The PDK used here is IHP SG13G2 with a modified .lib file: the timing, capacitance and power values were changed, while the .lef, .gds and wire RC files are unchanged. All results below are for the modified .lib, and differ from what the original PDK gives.

**src/rtl/bounce_gen.sv**
```systemverilog
// bounce_gen
//   Switch-bounce emulator. A clean, synchronous commanded level `in` is
//   turned into a chattering pin `out`. The chatter lasts a fixed window of
//   BOUNCE_TIME cycles and is driven by a seedable 16-bit Galois LFSR, so
//   the bounce pattern is identical on every run. At the end of the window
//   the pin settles to the commanded level.
//
// Parameters
//   BOUNCE_TIME : bounce window length in clock cycles (2..65535)
//   MAX_GLITCH  : longest single bounce segment in cycles (power of 2, 1..16)
//   SEED        : LFSR reset value (nonzero)
//
// Ports
//   clk      in   system clock, all logic on the rising edge
//   rst      in   synchronous, active-high reset
//   in       in   commanded clean level, already synchronous to clk
//   out      out  bouncy emulated pin
//   busy     out  high while a bounce window is in progress
//   edge_cnt out  transitions of `out` in the current or last window,
//                 saturating at 255
module bounce_gen #(
  parameter int unsigned BOUNCE_TIME = 16,
  parameter int unsigned MAX_GLITCH  = 4,
  parameter logic [15:0] SEED        = 16'hACE1
) (
  input  logic       clk,
  input  logic       rst,
  input  logic       in,
  output logic       out,
  output logic       busy,
  output logic [7:0] edge_cnt
);

  typedef enum logic {
    IDLE,
    BOUNCE
  } state_t;

  localparam logic [15:0] LFSR_MASK   = 16'hB400;
  localparam logic [15:0] WINDOW_LAST = 16'(BOUNCE_TIME - 1);
  localparam logic [4:0]  GLITCH_MASK = 5'(MAX_GLITCH - 1);

  state_t      state_q, state_d;
  logic        target_q, target_d;
  logic [15:0] cnt_q, cnt_d;
  logic [4:0]  seg_q, seg_d;
  logic [15:0] lfsr_q, lfsr_d;
  logic        out_q, out_d;
  logic        busy_q, busy_d;
  logic [7:0]  edge_q, edge_d;

  logic [15:0] lfsr_next;
  logic [4:0]  seg_len;
  logic [7:0]  edge_inc;

  // Galois step: shift right and fold the mask back in whenever a 1 falls
  // out of bit 0. The segment length is taken from the pre-advance value so
  // the pattern lines up with the register contents of the same cycle.
  always_comb begin
    lfsr_next = lfsr_q >> 1;
    if (lfsr_q[0]) begin
      lfsr_next = (lfsr_q >> 1) ^ LFSR_MASK;
    end
    seg_len  = ({1'b0, lfsr_q[3:0]} & GLITCH_MASK) + 5'd1;
    edge_inc = (edge_q == 8'hFF) ? edge_q : edge_q + 8'd1;
  end

  // Next-state logic. In IDLE a mismatch between `in` and the pin opens a
  // window with an immediate first toggle. In BOUNCE `in` is ignored; the
  // window counter runs down and the segment counter decides when the pin
  // flips. On the last window cycle the pin is forced to the latched
  // target, which only counts as an edge if it really changes the pin.
  always_comb begin
    state_d  = state_q;
    target_d = target_q;
    cnt_d    = cnt_q;
    seg_d    = seg_q;
    lfsr_d   = lfsr_next;
    out_d    = out_q;
    edge_d   = edge_q;

    case (state_q)
      IDLE: begin
        if (in != out_q) begin
          state_d  = BOUNCE;
          target_d = in;
          out_d    = ~out_q;
          cnt_d    = WINDOW_LAST;
          seg_d    = seg_len;
          edge_d   = 8'd1;
        end
      end
      BOUNCE: begin
        if (cnt_q == 16'd0) begin
          state_d = IDLE;
          out_d   = target_q;
          if (out_q != target_q) begin
            edge_d = edge_inc;
          end
        end else begin
          cnt_d = cnt_q - 16'd1;
          if (seg_q == 5'd1) begin
            out_d  = ~out_q;
            edge_d = edge_inc;
            seg_d  = seg_len;
          end else begin
            seg_d = seg_q - 5'd1;
          end
        end
      end
      default: begin
        state_d = IDLE;
      end
    endcase

    busy_d = (state_d == BOUNCE);
  end

  // All state, including the registered outputs, updates here. Reset wins
  // over everything, so a reset in the middle of a window aborts it.
  always_ff @(posedge clk) begin
    if (rst) begin
      state_q  <= IDLE;
      target_q <= 1'b0;
      cnt_q    <= 16'd0;
      seg_q    <= 5'd0;
      lfsr_q   <= SEED;
      out_q    <= 1'b0;
      busy_q   <= 1'b0;
      edge_q   <= 8'd0;
    end else begin
      state_q  <= state_d;
      target_q <= target_d;
      cnt_q    <= cnt_d;
      seg_q    <= seg_d;
      lfsr_q   <= lfsr_d;
      out_q    <= out_d;
      busy_q   <= busy_d;
      edge_q   <= edge_d;
    end
  end

  assign out      = out_q;
  assign busy     = busy_q;
  assign edge_cnt = edge_q;

endmodule

```
**config.mk**
```make
export PLATFORM = ihp-sg13g2
export DESIGN_NAME = bounce_gen
export DESIGN_NICKNAME = d
export VERILOG_FILES = /design/src/rtl/bounce_gen.sv
export SDC_FILE = /design/constraint.sdc
export NUM_CORES = 1
export LEC_CHECK = 0
export BUFFER_PORTS_ARGS = -buffer_cell sg13g2_buf_4
export CORE_AREA = 20 20 149 101
export CTS_CLUSTER_DIAMETER = 200
export DETAILED_ROUTE_END_ITERATION = 16
export DIE_AREA = 0 0 169 121
export HOLD_SLACK_MARGIN = 0.06
export LIB_FILES = /design/modified/sg13g2_stdcell_typ_1p20V_25C.lib
export PLACE_DENSITY = 0.67
export SYNTH_ARGS = -nofsm -noshare
export SYNTH_HDL_FRONTEND = slang
export SYNTH_SLANG_ARGS = --single-unit
```
**constraint.sdc**
```tcl
create_clock -name clk -period 1.9 [get_ports clk]
set_input_delay 0.285 -clock clk [delete_from_list [all_inputs] [get_ports clk]]
set_output_delay 0.285 -clock clk [all_outputs]
set_load 0.01 [all_outputs]
```
**ihp-sg13g2_excerpts/config.mk**
```make
# Excerpt of ihp-sg13g2/config.mk
# A value set with ?= is a default, which the design's own settings replace.
export DONT_USE_CELLS += \
sg13g2_lgcp_1 \
sg13g2_sighold \
sg13g2_slgcp_1 \
sg13g2_dfrbp_2
export MIN_ROUTING_LAYER    ?= Metal2
export MAX_ROUTING_LAYER    ?= Metal5
```
**ihp-sg13g2_excerpts/tech.lef**
```lef
# Excerpt of ihp-sg13g2/lef/sg13g2_tech.lef
LAYER Metal1
  TYPE ROUTING ;
  DIRECTION HORIZONTAL ;
  PITCH 0.42 ;
  WIDTH 0.16 ;
END Metal1
LAYER Metal2
  TYPE ROUTING ;
  DIRECTION VERTICAL ;
  PITCH 0.48 ;
  WIDTH 0.20 ;
END Metal2
LAYER Metal3
  TYPE ROUTING ;
  DIRECTION HORIZONTAL ;
  PITCH 0.42 ;
  WIDTH 0.20 ;
END Metal3
LAYER Metal4
  TYPE ROUTING ;
  DIRECTION VERTICAL ;
  PITCH 0.48 ;
  WIDTH 0.20 ;
END Metal4
LAYER Metal5
  TYPE ROUTING ;
  DIRECTION HORIZONTAL ;
  PITCH 0.42 ;
  WIDTH 0.20 ;
END Metal5
# Excerpt of ihp-sg13g2/lef/sg13g2_stdcell.lef
SITE CoreSite
  CLASS CORE ;
  SIZE 0.48 BY 3.78 ;
END CoreSite
```
**ihp-sg13g2_excerpts/setRC.tcl**
```tcl
# Excerpt of ihp-sg13g2/setRC.tcl
# kohm/um and pF/um, for estimates until the routed wires are extracted.
set_layer_rc -layer Metal2 -resistance 2.53519E-03 -capacitance 1.69121E-04
set_layer_rc -layer Metal3 -resistance 1.54329E-03 -capacitance 1.82832E-04
set_layer_rc -layer Metal4 -resistance 6.31424E-04 -capacitance 1.66454E-04
set_layer_rc -layer Metal5 -resistance 6.84051E-04 -capacitance 8.57431E-05
set_wire_rc -signal -resistance 2.07259E-03 -capacitance 1.73072E-04
set_wire_rc -clock -resistance 2.48603E-03 -capacitance 1.44812E-04
```
**ihp-sg13g2_excerpts/modified/cells.lib**
```liberty
/* Modified .lib (not the original IHP SG13G2 values) */
/* Excerpt of the modified library that the flow read. It holds, for a selection of cell families,
   the type with the most instances after synthesis of the first run. It also covers part of the
   worst setup path after layout of the first run. Delay tables are given for some arcs of that
   path, cut to the rows and columns near its slews and loads. Of an arc's conditions, only those
   that set its delay on the path are kept. Further tables are examples, with their first few index
   points only. Other cells, attributes and tables are omitted. */
/* /design/modified/sg13g2_stdcell_typ_1p20V_25C.lib (modified) */
library (sg13g2_stdcell_typ_1p20V_25C) {
  delay_model : table_lookup;
  capacitive_load_unit (1,pf);
  leakage_power_unit : "1pW";
  time_unit : "1ns";
  voltage_unit : "1V";
  nom_voltage : 1.2;
  power_lut_template (POWER_7x7ds1) {
    variable_1 : input_transition_time;
    variable_2 : total_output_net_capacitance;
  }
  lu_table_template (TIMING_DELAY_7x7ds1) {
    variable_1 : input_net_transition;
    variable_2 : total_output_net_capacitance;
  }
  power_lut_template (passive_POWER_7x1ds1) {
    variable_1 : input_transition_time;
  }
  cell (sg13g2_a21oi_1) {
    area : 9.072;
    cell_leakage_power : 129.359;
    pin (Y) {
      direction : "output";
      function : "!((A1*A2)+B1)";
    }
    pin (A1) {
      direction : "input";
      capacitance : 0.00256183;
    }
    pin (A2) {
      direction : "input";
      capacitance : 0.00259207;
    }
    pin (B1) {
      direction : "input";
      capacitance : 0.00244655;
    }
  }
  cell (sg13g2_a22oi_1) {
    area : 10.8486;
    pin (Y) {
      direction : "output";
      function : "!((A1*A2)+(B1*B2))";
      timing () {
        related_pin : "B1";
        timing_sense : negative_unate;
        timing_type : combinational;
        when : "(A1 * !A2)";
        cell_fall (TIMING_DELAY_7x7ds1) {
          index_1 ("0.174, 0.3294");
          index_2 ("0.001, 0.0234, 0.039");
          values ( \
            "0.111434, 0.277871, 0.371272", \
            "0.140695, 0.349285, 0.454194" \
          );
        }
      }
    }
    pin (A1) {
      direction : "input";
      capacitance : 0.00263807;
    }
    pin (A2) {
      direction : "input";
      capacitance : 0.00263134;
    }
    pin (B1) {
      direction : "input";
      capacitance : 0.00258219;
    }
    pin (B2) {
      direction : "input";
      capacitance : 0.00256308;
    }
  }
  cell (sg13g2_and2_1) {
    area : 9.072;
    cell_leakage_power : 210.543;
    pin (X) {
      direction : "output";
      function : "(A*B)";
      timing () {
        related_pin : "A";
        timing_sense : positive_unate;
        timing_type : combinational;
        cell_rise (TIMING_DELAY_7x7ds1) {
          index_1 ("0.0186, 0.0966");
          index_2 ("0.001, 0.0234, 0.039");
          values ( \
            "0.0755791, 0.153993, 0.203815", \
            "0.112275, 0.191799, 0.241534" \
          );
        }
      }
    }
    pin (A) {
      direction : "input";
      capacitance : 0.00172894;
    }
    pin (B) {
      direction : "input";
      capacitance : 0.00172456;
    }
  }
  cell (sg13g2_buf_1) {
    area : 7.2576;
    cell_leakage_power : 145.618;
    pin (X) {
      direction : "output";
      function : "A";
      timing () {
        related_pin : "A";
        timing_sense : positive_unate;
        timing_type : combinational;
        cell_rise (TIMING_DELAY_7x7ds1) {
          index_1 ("0.174, 0.3294");
          index_2 ("0.001, 0.0234, 0.039");
          values ( \
            "0.154644, 0.254461, 0.319371", \
            "0.198033, 0.302029, 0.366817" \
          );
        }
      }
    }
    pin (A) {
      direction : "input";
      capacitance : 0.00167491;
    }
  }
  cell (sg13g2_dfrbpq_1) {
    area : 48.9888;
    cell_leakage_power : 903.613;
    pin (Q) {
      direction : "output";
      function : "IQ";
      timing () {
        related_pin : "CLK";
        timing_sense : non_unate;
        timing_type : rising_edge;
        cell_fall (TIMING_DELAY_7x7ds1) {
          index_1 ("0.0186, 0.0966");
          index_2 ("0.001, 0.0234");
          values ( \
            "0.154285, 0.209118", \
            "0.191894, 0.246853" \
          );
        }
      }
    }
    pin (CLK) {
      direction : "input";
      capacitance : 0.00224344;
      internal_power () {
        rise_power (passive_POWER_7x1ds1) {
          index_1 ("0.0186, 0.0966, 0.174");
          values ( \
            "0.00872697, 0.0084218, 0.00844265" \
          );
        }
      }
    }
    pin (D) {
      direction : "input";
      capacitance : 0.00114989;
    }
    pin (RESET_B) {
      direction : "input";
      capacitance : 0.00412019;
    }
    ff (IQ,IQN) {
      clear : "RESET_B'";
      clocked_on : "CLK";
      next_state : "D";
    }
  }
  cell (sg13g2_inv_1) {
    area : 5.4432;
    cell_leakage_power : 84.4243;
    pin (Y) {
      direction : "output";
      function : "!(A)";
      timing () {
        related_pin : "A";
        timing_sense : negative_unate;
        timing_type : combinational;
        cell_rise (TIMING_DELAY_7x7ds1) {
          index_1 ("0.0186, 0.0966");
          index_2 ("0.001, 0.0234, 0.039");
          values ( \
            "0.0211816, 0.0874438, 0.131981", \
            "0.0410284, 0.1312, 0.177512" \
          );
        }
      }
    }
    pin (A) {
      direction : "input";
      capacitance : 0.00215059;
    }
  }
  cell (sg13g2_mux2_2) {
    area : 19.9584;
    cell_leakage_power : 275.27;
    pin (X) {
      direction : "output";
      function : "(!S*A0)+(S*A1)";
      timing () {
        related_pin : "A0";
        timing_sense : positive_unate;
        timing_type : combinational;
        cell_rise (TIMING_DELAY_7x7ds1) {
          index_1 ("0.0186, 0.0966, 0.174");
          index_2 ("0.001, 0.0468, 0.078");
          values ( \
            "0.0882112, 0.164407, 0.207735", \
            "0.125135, 0.201769, 0.245025", \
            "0.15196, 0.230203, 0.273445" \
          );
        }
      }
    }
    pin (A0) {
      direction : "input";
      capacitance : 0.00271664;
    }
    pin (A1) {
      direction : "input";
      capacitance : 0.00281776;
    }
    pin (S) {
      direction : "input";
      capacitance : 0.00494134;
    }
  }
  cell (sg13g2_nand2_1) {
    area : 7.2576;
    cell_leakage_power : 115.369;
    pin (Y) {
      direction : "output";
      function : "!(A*B)";
      timing () {
        related_pin : "A";
        timing_sense : negative_unate;
        timing_type : combinational;
        cell_fall (TIMING_DELAY_7x7ds1) {
          index_1 ("0.0966, 0.174");
          index_2 ("0.001, 0.0234");
          values ( \
            "0.0857485, 0.26827", \
            "0.106552, 0.325941" \
          );
        }
      }
    }
    pin (A) {
      direction : "input";
      capacitance : 0.00251076;
    }
    pin (B) {
      direction : "input";
      capacitance : 0.00259096;
    }
  }
  cell (sg13g2_nor2_1) {
    area : 7.2576;
    cell_leakage_power : 90.3866;
    pin (Y) {
      direction : "output";
      function : "!(A+B)";
      internal_power () {
        related_pin : "B";
        rise_power (POWER_7x7ds1) {
          index_1 ("0.0186, 0.0966");
          index_2 ("0.001, 0.0234, 0.039");
          values ( \
            "0.00270526, 0.00321125, 0.00321429", \
            "0.00260423, 0.00290449, 0.00294751" \
          );
        }
      }
    }
    pin (A) {
      direction : "input";
      capacitance : 0.00261498;
    }
    pin (B) {
      direction : "input";
      capacitance : 0.00251039;
    }
  }
  cell (sg13g2_nor4_1) {
    area : 10.8864;
    pin (Y) {
      direction : "output";
      function : "!(A+B+C+D)";
      timing () {
        related_pin : "C";
        timing_sense : negative_unate;
        timing_type : combinational;
        cell_rise (TIMING_DELAY_7x7ds1) {
          index_1 ("0.0186, 0.0966, 0.174");
          index_2 ("0.001, 0.0234");
          values ( \
            "0.145471, 0.543177", \
            "0.181133, 0.581677", \
            "0.206435, 0.618153" \
          );
        }
      }
    }
    pin (A) {
      direction : "input";
      capacitance : 0.0025686;
    }
    pin (B) {
      direction : "input";
      capacitance : 0.00258258;
    }
    pin (C) {
      direction : "input";
      capacitance : 0.0025562;
    }
    pin (D) {
      direction : "input";
      capacitance : 0.00243603;
    }
  }
  cell (sg13g2_nor4_2) {
    area : 21.7728;
    pin (Y) {
      direction : "output";
      function : "!(A+B+C+D)";
      timing () {
        related_pin : "D";
        timing_sense : negative_unate;
        timing_type : combinational;
        cell_rise (TIMING_DELAY_7x7ds1) {
          index_1 ("0.0186, 0.0966");
          index_2 ("0.001, 0.0468");
          values ( \
            "0.0927762, 0.506472", \
            "0.12894, 0.544641" \
          );
        }
      }
    }
    pin (A) {
      direction : "input";
      capacitance : 0.00495264;
    }
    pin (B) {
      direction : "input";
      capacitance : 0.00491676;
    }
    pin (C) {
      direction : "input";
      capacitance : 0.00487797;
    }
    pin (D) {
      direction : "input";
      capacitance : 0.00475921;
    }
  }
  cell (sg13g2_o21ai_1) {
    area : 9.072;
    cell_leakage_power : 136.771;
    pin (Y) {
      direction : "output";
      function : "!((A1+A2)*B1)";
      timing () {
        related_pin : "A1";
        timing_sense : negative_unate;
        timing_type : combinational;
        cell_rise (TIMING_DELAY_7x7ds1) {
          index_1 ("0.0186, 0.0966");
          index_2 ("0.001, 0.0234, 0.039");
          values ( \
            "0.0942465, 0.315314, 0.466687", \
            "0.134441, 0.361005, 0.512778" \
          );
        }
      }
      internal_power () {
        related_pin : "B1";
        rise_power (POWER_7x7ds1) {
          index_1 ("0.0186, 0.0966");
          index_2 ("0.001, 0.0234, 0.039");
          values ( \
            "0.00155353, 0.00202463, 0.00201764", \
            "0.00141284, 0.00180812, 0.00184387" \
          );
        }
      }
    }
    pin (A1) {
      direction : "input";
      capacitance : 0.00340527;
    }
    pin (A2) {
      direction : "input";
      capacitance : 0.00337401;
    }
    pin (B1) {
      direction : "input";
      capacitance : 0.00324173;
    }
  }
  cell (sg13g2_or2_1) {
    area : 9.072;
    cell_leakage_power : 103.406;
    pin (X) {
      direction : "output";
      function : "(A+B)";
    }
    pin (A) {
      direction : "input";
      capacitance : 0.00204906;
    }
    pin (B) {
      direction : "input";
      capacitance : 0.00190661;
    }
  }
  cell (sg13g2_or4_1) {
    area : 14.5152;
    pin (X) {
      direction : "output";
      function : "(A+B+C+D)";
      timing () {
        related_pin : "B";
        timing_sense : positive_unate;
        timing_type : combinational;
        cell_fall (TIMING_DELAY_7x7ds1) {
          index_1 ("0.0186, 0.0966, 0.174");
          index_2 ("0.001, 0.0234, 0.039");
          values ( \
            "0.215777, 0.319227, 0.368299", \
            "0.247343, 0.35098, 0.400267", \
            "0.270912, 0.375275, 0.424842" \
          );
        }
      }
    }
    pin (A) {
      direction : "input";
      capacitance : 0.00214792;
    }
    pin (B) {
      direction : "input";
      capacitance : 0.00207263;
    }
    pin (C) {
      direction : "input";
      capacitance : 0.00204544;
    }
    pin (D) {
      direction : "input";
      capacitance : 0.0019773;
    }
  }
  cell (sg13g2_tiehi) {
    area : 7.2576;
    cell_leakage_power : 74.9053;
    pin (L_HI) {
      direction : "output";
      function : "1";
    }
  }
  cell (sg13g2_xnor2_1) {
    area : 14.5152;
    cell_leakage_power : 245.406;
    pin (Y) {
      direction : "output";
      function : "!(A^B)";
      timing () {
        related_pin : "A";
        timing_sense : non_unate;
        timing_type : combinational;
        cell_rise (TIMING_DELAY_7x7ds1) {
          index_1 ("0.0186, 0.0966");
          index_2 ("0.001, 0.0234");
          values ( \
            "0.0886656, 0.303856", \
            "0.133559, 0.35629" \
          );
        }
      }
    }
    pin (A) {
      direction : "input";
      capacitance : 0.00528448;
    }
    pin (B) {
      direction : "input";
      capacitance : 0.00478301;
    }
  }
}
```
Results with the modified .lib:
# The excerpt's cells in the synthesized netlist of the first run
# synth_cell_usage
cell,n,area_um2
dfrbpq_1,48,2351.5
o21ai_1,27,244.9
nor2_1,24,174.2
a21oi_1,16,145.2
nand2_1,16,116.1
inv_1,13,70.8
buf_1,12,87.1
or2_1,10,90.7
nor4_1,9,98.0
xnor2_1,7,101.6
a22oi_1,6,65.1
and2_1,5,45.4
or4_1,3,43.5
mux2_2,2,39.9
nor4_2,1,21.8
tiehi,1,7.3
other types (14),59,709.4
total,259,4412.4

# Cell delays on the worst setup path of the routed design of the first run
# Loads are pin plus wire capacitance. Wire resistance can move a delay away from a plain table lookup.
# layout_path_start
path_type,register -> register
launch_clk_at_ns,0.3518
# layout_arcs
cell,pins,edges,wire_delay_in_ns,input_slew_ns,load_pF,cell_delay_ns,out_arrival_ns
dfrbpq_1,CLK->Q,rise->fall,0.0000,0.0667,0.0196,0.2229,0.5747
or4_1,B->X,fall->fall,0.0001,0.0677,0.0102,0.2780,0.8529
nor4_2,D->Y,fall->rise,0.0001,0.0754,0.0081,0.1832,1.0362
buf_1,A->X,rise->rise,0.0001,0.1948,0.0174,0.2340,1.2702
nand2_1,A->Y,rise->fall,0.0001,0.1210,0.0142,0.2066,1.4770
nor4_1,C->Y,fall->rise,0.0001,0.1712,0.0048,0.2750,1.7521
a22oi_1,B1->Y,rise->fall,0.0000,0.2264,0.0038,0.1442,1.8964
a21oi_1,A2->Y,fall->rise,0.0000,0.1037,0.0020,0.1255,2.0219
# layout_capture
arrival_time_ns,2.0219
required_ns,2.1188
slack_ns,0.0969

Results with the modified .lib:
==> results of run 1 <==
==> metal layers <==
metal	GRT usage (%)	vias to the layer above	part of all wire (%)
Metal5	0	-	0
Metal1	-	1038	-
Metal4	0	0	1.5
Metal3	8.52	28	47
Metal2	11.0	778	52
==> cells in the mapped netlist, drive strengths merged <==
master,n,share of area (%)
tiehi,1,0.16
xor2,2,0.66
a221oi,7,2.3
xnor2,7,2.3
nor2b,11,2.3
nand2b,9,1.9
nand3,7,1.4
inv,13,1.6
nor2,24,3.9
nand2,17,2.9
mux2,2,0.90
dfrbpq,48,53
buf,18,5.2
or4,3,0.99
o21ai,27,5.6
or2,11,2.3
a22oi,6,1.5
and3,1,0.29
and2,5,1.0
nand3b,4,1.2
nor3,6,1.2
and4,2,0.66
nand4,1,0.25
or3,1,0.29
a21oi,16,3.3
nor4,10,2.7
==> power breakdown <==
part	internal (mW)	switching, mW
clock network	0.169	0.179
logic	0.471	0.469
registers	1.26	0.106
==> critical path: cells and delay by family (launching register included) <==
kind | cells | cell delay [ns]
simple gates | 4 | 0.95
compound gates | 2 | 0.27
buf+inv | 1 | 0.23
flops | 1 | 0.22
==> logic make-up (layout without fill, tap and decap cells) <==
kind of cell / count (synthesis) / in the layout / share of synthesized area (%)
and+or+nand+nor: 112 / 112 / 23.3
AOI/OAI and AO/OA: 56 / 56 / 12.6
DFF: 48 / 48 / 53.3
buffers and inverters: 31 / 63 / 6.78
xor gates and xnor gates: 9 / 9 / 2.96
muxes: 2 / 2 / 0.905
other: 1 / 48 / 0.164
==> worst max-delay path by stage <==
stage | depth (start not counted) | start | slack, ns | end
finish | 7 | cnt_q[1]$_SDFFE_PP0P_ | 0.1 | cnt_q[14]$_SDFFE_PP0P_
global route | 7 | cnt_q[1]$_SDFFE_PP0P_ | -0.02 | cnt_q[14]$_SDFFE_PP0P_
CTS | 7 | cnt_q[8]$_SDFFE_PP0P_ | 0.1 | cnt_q[10]$_SDFFE_PP0P_
detailed placement | 7 | cnt_q[8]$_SDFFE_PP0P_ | 0.12 | cnt_q[3]$_SDFFE_PP0P_
global placement | 7 | cnt_q[1]$_SDFFE_PP0P_ | 0.07 | cnt_q[14]$_SDFFE_PP0P_
floorplan | 9 | cnt_q[0]$_SDFFE_PP0P_ | 0.10 | edge_cnt[4]$_SDFFE_PP0P_
==> placed cells by master, fill, tap and decap left out, types with 3 or more instances in the layout <==
master | Yosys | layout
a21oi_1 | 16 | 16
a221oi_1 | 7 | 7
a22oi_1 | 6 | 6
and2_1 | 5 | 5
buf_1 | 12 | 26
buf_4 | 0 | 22
dfrbpq_1 | 48 | 48
inv_1 | 13 | 13
nand2_1 | 16 | 16
nand2b_1 | 9 | 9
nand3_1 | 7 | 7
nand3b_1 | 4 | 4
nor2_1 | 24 | 24
nor2b_1 | 11 | 11
nor3_1 | 6 | 6
nor4_1 | 9 | 8
o21ai_1 | 27 | 27
or2_1 | 10 | 10
or4_1 | 3 | 3
tiehi | 1 | 48
xnor2_1 | 7 | 7
==> area by class of cell <==
cell class | count | area (sq um)
repair buffers | 41 | 396
inverters | 13 | 70.8
tie cells | 48 | 348
multi-input cells | 179 | 1770
fillers | 560 | 4660
flip-flops and latches | 48 | 2350
clock buffers | 9 | 131
==> state kept, by name, summed over array words and instances, names as in the netlist <==
signal / cells
busy: 1
cnt_q: 16
edge_cnt: 8
lfsr_q: 16
out: 1
seg_q: 5
target_q: 1
==> impl_metrics.csv, run 1 <==
group,metric,value,unit
finish,diodes,0,
floorplan,initial_core_util,45.4,%
floorplan,io-pin-count,13,
sta,fmax,555,MHz
routing,wl_metal3,3.08,mm
finish,utilization,52.1,%
sta,worst_slew_pin_slew,0.420,ns
placed_design,hpwlAfterDp,5.01,mm
cts,clock_latency,0.35,ns
sta,tns,0,ns
routing,drtPass1Iterations,4,
sta,final_max_slew_viol_count,0,
floorplan,dieHeight,121,um
cts,cts_tree,"done",
finish,areaGrowthSynthToFinish,14.7,%
sta,hold_viol,0,
grt,grt_max_degree,9,
grt,grt_pass1_vias,1982,
sta,drv_fanout,0,
routing,antenna_left,0,
sta,setup_viol_count_final,0,
routing,via_per_inst,5.46,
routing,drt-total-wl,6.61,mm
routing,wl_per_cell,19.6,um
routing,drc,0,
floorplan,num_rows,20,
yosys,synth_cells,259,
power,p_total,2.65,mW
yosys,synth_area,4410,sq um
setup_path,crit_slowest_cell,"or4_1",
cts,numCtsBuffers,9,
setup_path,arrival,2.02,ns
cts,clk_pin_slew_worst_paths,0.07,ns
finish,final_cells,338,
status,outcome,"finished, final reports clean",
placed_design,gp_congestion,0.461,
run,drv_cap,0,
yosys,ys_types,30,
routing,vias,1844,
floorplan,nWellTaps,0,
placed_design,dp_cells,329,
floorplan,fp.dieW,169,um
setup_path,cp-start-kind,"register",
grt,grt_overflow,0,
setup_path,path_cells,"or4_1 -> nor4_2 -> buf_1 -> nand2_1 -> nor4_1 -> a22oi_1 -> a21oi_1",
grt,grt_usage,4.80,%
routing,wl_metal4,99,um
placed_design,place_area,4910,sq um
sta,period_needed,1.80,ns
setup_path,r2r-end,"cnt_q[14]$_SDFFE_PP0P_",
setup_path,rrSetupSlack,0.1,ns
sta,slew_headroom,83.2,%
setup_path,r2r-start,"cnt_q[1]$_SDFFE_PP0P_",
min_path,hp-start,"rst",
power,ir_drop,0.0169,V
finish,final_cell_area,5060,sq um
min_path,hold_end,"cnt_q[5]$_SDFFE_PP0P_",
power,p_leak,410,nW
cts,cts_sinks,48,
setup_path,cp.required,2.12,ns
sta,rsz0062_at_grt,"true",
finish,drive_gt1_share,9.17,%
placed_design,portBuffers,12,
yosys,ys_ff_latch,48,
yosys,yosysSeqAreaShare,53.3,%
yosys,yosysWarnings,1,
cts,cts_resized,0,
sta,fin_crit_sh,94.9,%
sta,setup_ws,0.0969,ns
grt,grt_pass1_wl,11.3,mm
cts,cts_setup_buffers,0,
min_path,hold_path_depth,3,
power,power_density,524,nW/um^2
cts,htreeDepth,3,
floorplan,core_area,9730,sq um
placed_design,dp_slack,0.123,ns
cts,hold_buffers,0,
cts,root_buffer,"buf_4",
sta,fin_skew,0.00686,ns
setup_path,reg2reg_depth,7,
setup_path,critical_path.max_fanout,6,
sta,whs,0.295,ns
routing,wl_metal2,3.43,mm
grt,antenna_found_initial,0,
floorplan,die-area,20400,sq um
min_path,hold_class,"in -> reg",
setup_path,critPathMaxStageDelay,0.28,ns
routing,drt_iter0_markers,91,
setup_path,cp-end-kind,"register",
setup_path,worstSetupPathType,"reg -> reg",
yosys,avgSynthCellArea,17.0,sq um
cts,clockBufferDepth,2,
finish,final_nets,343,
No activity file was read; power rests on OpenSTA's default activity.
==> run 2, diff against run 1 <==
CORE_AREA = 18 18 147 99   (was 20 20 149 101)
DIE_AREA = 0 0 165 117   (was 0 0 169 121)
SETUP_SLACK_MARGIN = 0.2   (was default)
Results with the modified .lib:
==> impl_metrics.csv, run 2 (synthesis gave the netlist of run 1 again) <==
group,metric,value,unit
status,outcome,"finished, final reports clean",
floorplan,die-area,19300,sq um
sta,whs,0.173,ns
cts,clk_pin_slew_worst_paths,0.07,ns
cts,hold_buffers,0,
min_path,hold_class,"in -> reg",
cts,htreeDepth,3,
sta,rsz0062_at_grt,"true",
sta,setup_viol_count_final,0,
floorplan,nWellTaps,0,
finish,diodes,0,
sta,hold_viol,0,
cts,numCtsBuffers,9,
sta,fin_crit_sh,85.1,%
cts,clockBufferDepth,2,
setup_path,timing.critical_path.buf_inv,1,
power,clkPwrFrac,12.3,%
routing,drtPass1Iterations,4,
grt,grt_pass1_vias,1959,
setup_path,crit_family,"simple AND/OR/NAND/NOR gates",
routing,drt-total-wl,7.12,mm
placed_design,hpwlAfterDp,5.06,mm
power,p_int,2.06,mW
setup_path,critPathMaxStageDelay,0.26,ns
routing,vias,1942,
routing,via_per_inst,5.56,
sta,fmax,618,MHz
power,netSwitchingFraction,28.6,%
finish,layout.cells.most_common_list,"tiehi, dfrbpq_1, o21ai_1, buf_1",
setup_path,cp.required,2.10,ns
placed_design,dp_slack,0.0618,ns
routing,wl_metal2,3.69,mm
cts,root_buffer,"buf_4",
power,power_frac_seq,47.8,%
finish,areaGrowthSynthToFinish,20.8,%
routing,antenna_left,0,
sta,setup_ws,0.283,ns
grt,grt_pass1_wl,11.4,mm
run,drv_cap,0,
power,ir_drop,0.0103,V
power,comb_power_share,39.8,%
placed_design,portBuffers,12,
floorplan,core_area,10200,sq um
sta,drv_fanout,0,
setup_path,worstSetupPathType,"reg -> reg",
sta,final_max_slew_viol_count,0,
cts,clock_latency,0.36,ns
floorplan,fp.dieW,165,um
floorplan,num_rows,21,
cts,cts_tree,"done",
sta,fin_skew,0.00758,ns
sta,worst_slew_pin_slew,0.369,ns
setup_path,arrival,1.82,ns
setup_path,path_cells,"or4_1 -> nor4_2 -> and3_2 -> buf_2 -> nor4_1 -> o21ai_1 -> a221oi_1",
placed_design,gp_congestion,0.444,
grt,grt_usage,5.18,%
finish,drive_gt1_share,16.3,%
setup_path,cp-end-kind,"register",
routing,drt_iter0_markers,193,
sta,period_needed,1.62,ns
grt,grt_overflow,0,
routing,wl_metal3,3.30,mm
sta,slew_headroom,85.3,%
floorplan,initial_core_util,43.2,%
setup_path,critical_path.max_fanout,6,
sta,tns,0,ns
setup_path,cp-start-kind,"register",
routing,wl_metal4,132,um
finish,layout_commonest_cell,"tiehi",
grt,antenna_found_initial,0,
setup_path,rrSetupSlack,0.28,ns
finish,final_nets,354,
power,p_leak,432,nW
power,power.switching,0.827,mW
grt,grt_max_degree,9,
routing,drc,0,
setup_path,crit_slowest_cell,"or4_1",
cts,cts_sinks,48,
routing,wl_per_cell,20.4,um
floorplan,dieHeight,117,um
power,power_density,542,nW/um^2
floorplan,io-pin-count,13,
run 2: timing repair:
action,4_1_cts,5_1_grt
gates resized for setup,10,26
endpoints found under the hold margin,0,0
endpoints found under the setup margin,18,29
setup buffers,1,11
pin swaps,0,5
run 2: routing by layer:
layer	track usage, %	share of wire [%]
Metal5	0	0
Metal4	0	1.9
Metal3	9.23	46
Metal2	11.7	52
run 2: power by group through the flow:
stage	combinational, mW	sequential [mW]	clock [mW]
floorplan	0.816	1.35	0
global placement	0.914	1.38	0
detailed placement	0.921	1.39	0
CTS	0.970	1.37	0.377
global route	1.27	1.40	0.418
finish	1.15	1.38	0.357
run 2: through the flow:
| step | power [mW] | util (%) | cell area, sq um | cells |
|---|---|---|---|---|
| floorplan | 2.17 | - | 4780 | 306 |
| global placement | 2.29 | 48.1 | 4910 | 328 |
| detailed placement | 2.31 | 48.1 | 4910 | 328 |
| CTS | 2.71 | 49.8 | 5090 | 338 |
| global route | 3.08 | 52.2 | 5330 | 349 |
| finish | 2.89 | 52.2 | 5330 | 349 |
run 2: cell type report:
cell class | instances | area, sq um
clock buffer | 9 | 131
fill | 587 | 4880
inverter | 13 | 70.8
multi-input combinational | 179 | 1860
sequential | 48 | 2360
tie | 48 | 348
timing repair buffer | 52 | 566
run 2: worst paths after layout:
path / start / end / cells after the start
min reg2reg: lfsr_q[5]$_SDFF_PP1_ / lfsr_q[4]$_SDFF_PP0_ / 1
max reg2reg: cnt_q[1]$_SDFFE_PP0P_ / cnt_q[3]$_SDFFE_PP0P_ / 7
min: rst / busy$_SDFF_PP0_ / 2
max: cnt_q[1]$_SDFFE_PP0P_ / cnt_q[3]$_SDFFE_PP0P_ / 7
==> run 3, diff against run 2 <==
GPL_TIMING_DRIVEN = 0   (was default)
Results with the modified .lib:
==> impl_metrics.csv, run 3 (synthesis gave the netlist of run 1 again) <==
group,metric,value,unit
floorplan,nWellTaps,0,
cts,clockBufferDepth,2,
finish,layout.cells.most_common_list,"tiehi, dfrbpq_1, buf_1, o21ai_1, buf_4",
setup_path,critPathMaxStageDelay,0.25,ns
grt,grt_pass1_wl,13.2,mm
placed_design,place_area,5030,sq um
power,ir_drop,0.00771,V
sta,setup_ws,-0.0869,ns
routing,wl_per_cell,24.3,um
floorplan,fp.dieW,165,um
routing,drt-total-wl,8.64,mm
finish,drive_gt1_share,18.9,%
power,power_density,575,nW/um^2
placed_design,portBuffers,12,
placed_design,gp_congestion,0.443,
floorplan,num_rows,21,
setup_path,critical_path.max_fanout,7,
sta,fin_skew,0.00852,ns
sta,fin_crit_sh,105,%
finish,final_cells,355,
setup_path,path_cells,"buf_2 -> nand2b_1 -> nor4_2 -> and3_1 -> buf_8 -> buf_1 -> buf_8 -> nor4_1 -> o21ai_1 -> a221oi_1",
min_path,hold_class,"in -> reg",
grt,grt_usage,6.22,%
cts,numCtsBuffers,9,
sta,hold_viol,0,
setup_path,cp-end-kind,"register",
grt,grt_max_degree,9,
grt,antenna_found_initial,0,
setup_path,crit_family,"simple AND/OR/NAND/NOR gates",
sta,rsz0062_at_grt,"true",
setup_path,crit_slowest_cell,"nor4_2",
sta,setup_viol_count_final,13,
sta,period_needed,1.99,ns
finish,final_cell_area,5640,sq um
status,outcome,"finished with violations",
cts,clock_latency,0.35,ns
cts,htreeDepth,3,
floorplan,io-pin-count,13,
grt,grt_pass1_vias,2038,
run,drv_cap,0,
cts,root_buffer,"buf_4",
routing,drtPass1Iterations,4,
sta,slew_headroom,76.5,%
floorplan,initial_core_util,43.2,%
finish,areaGrowthSynthToFinish,27.8,%
finish,num-fill-cells,579,
setup_path,worstSetupPathType,"reg -> reg",
status,violations,"negative setup slack",
sta,tns,-0.459,ns
cts,cts_sinks,48,
routing,via_per_inst,5.79,
grt,grt_overflow,0,
placed_design,dp_cells,329,
setup_path,timing.critical_path.buf_inv,4,
floorplan,die-area,19300,sq um
sta,worst_slew_pin_slew,0.590,ns
finish,final_nets,360,
floorplan,core_area,10200,sq um
setup_path,cp-start-kind,"register",
finish,layout_commonest_cell,"tiehi",
placed_design,hpwlAfterDp,6.01,mm
setup_path,cp.required,2.09,ns
routing,antenna_left,0,
routing,vias,2057,
cts,clk_pin_slew_worst_paths,0.07,ns
routing,drt_iter0_markers,91,
setup_path,cpMostUsedCell,"buf_8",
sta,drv_fanout,0,
setup_path,arrival,2.18,ns
power,p_leak,418,nW
cts,cts_tree,"done",
finish,diodes,0,
floorplan,dieHeight,117,um
routing,drc,0,
sta,final_max_slew_viol_count,0,
sta,fmax,503,MHz
-- run 3: cell types whose count changed in the layout (fill, tap and decap cells not counted), sizes merged --
cell / previous run / this run
buf: 61 / 67
-- run 3: timing repair --
item                       CTS  global route
hold endpoints to repair     0             0
hold buffers                 0             0
setup endpoints to repair   31            31
gates resized for setup     26            21
setup buffers               10             7
pin swaps                   12            22
-- run 3: worst reg2reg max path, stage by stage, from the launching register on --
cell,delay (ns)
dfrbpq_1,0.19
buf_2,0.17
nand2b_1,0.19
nor4_2,0.25
and3_1,0.22
buf_8,0.13
buf_1,0.12
buf_8,0.12
nor4_1,0.08
o21ai_1,0.21
a221oi_1,0.14
-- run 3: power breakdown --
group | total (mW) | switching, mW | internal, mW
clock network | 0.354 | 0.185 | 0.169
logic | 1.52 | 0.647 | 0.874
registers | 1.37 | 0.110 | 1.26
total | 3.24 | 0.941 | 2.30
-- run 3: layer usage --
layer | vias up | global-route usage, % | wire, um
Metal4 | 2 | 0 | 201
Metal5 | - | 0 | 41
Metal2 | 926 | 13.7 | 4250
Metal3 | 47 | 11.4 | 4150
Metal1 | 1082 | - | -
-- run 3: final timing paths --
check,startpoint,end,slack (ns),cells past startpoint
max,busy$_SDFF_PP0_,cnt_q[3]$_SDFFE_PP0P_,-0.09,10
min,rst,cnt_q[5]$_SDFFE_PP0P_,0.28,3
max reg2reg,busy$_SDFF_PP0_,cnt_q[3]$_SDFFE_PP0P_,-0.09,10
min reg2reg,lfsr_q[5]$_SDFF_PP1_,lfsr_q[4]$_SDFF_PP0_,0.29,1
-- run 3: stage by stage --
step | util, % | setup WS (ns) | hold WS, ns | power [mW]
floorplan | - | 0.138 | 0.275 | 2.17
global placement | 48.5 | -0.158 | 0.278 | 2.40
detailed placement | 49.3 | -0.538 | 0.284 | 2.46
CTS | 53.3 | -0.0899 | 0.276 | 3.07
finish | 55.2 | -0.0869 | 0.284 | 3.24
global route | 55.2 | -0.170 | 0.286 | 3.42
-- run 3: area by class of cell --
| class | instances | area [sq um] | share of cell area, % |
|---|---|---|---|
| tie | 48 | 348 | 6.18 |
| sequential | 48 | 2350 | 41.7 |
| clock buffer | 9 | 131 | 2.32 |
| multi-input combinational | 179 | 1900 | 33.6 |
| inverter | 13 | 70.8 | 1.26 |
| timing repair buffer | 40 | 586 | 10.4 |
| buffer | 18 | 252 | 4.47 |
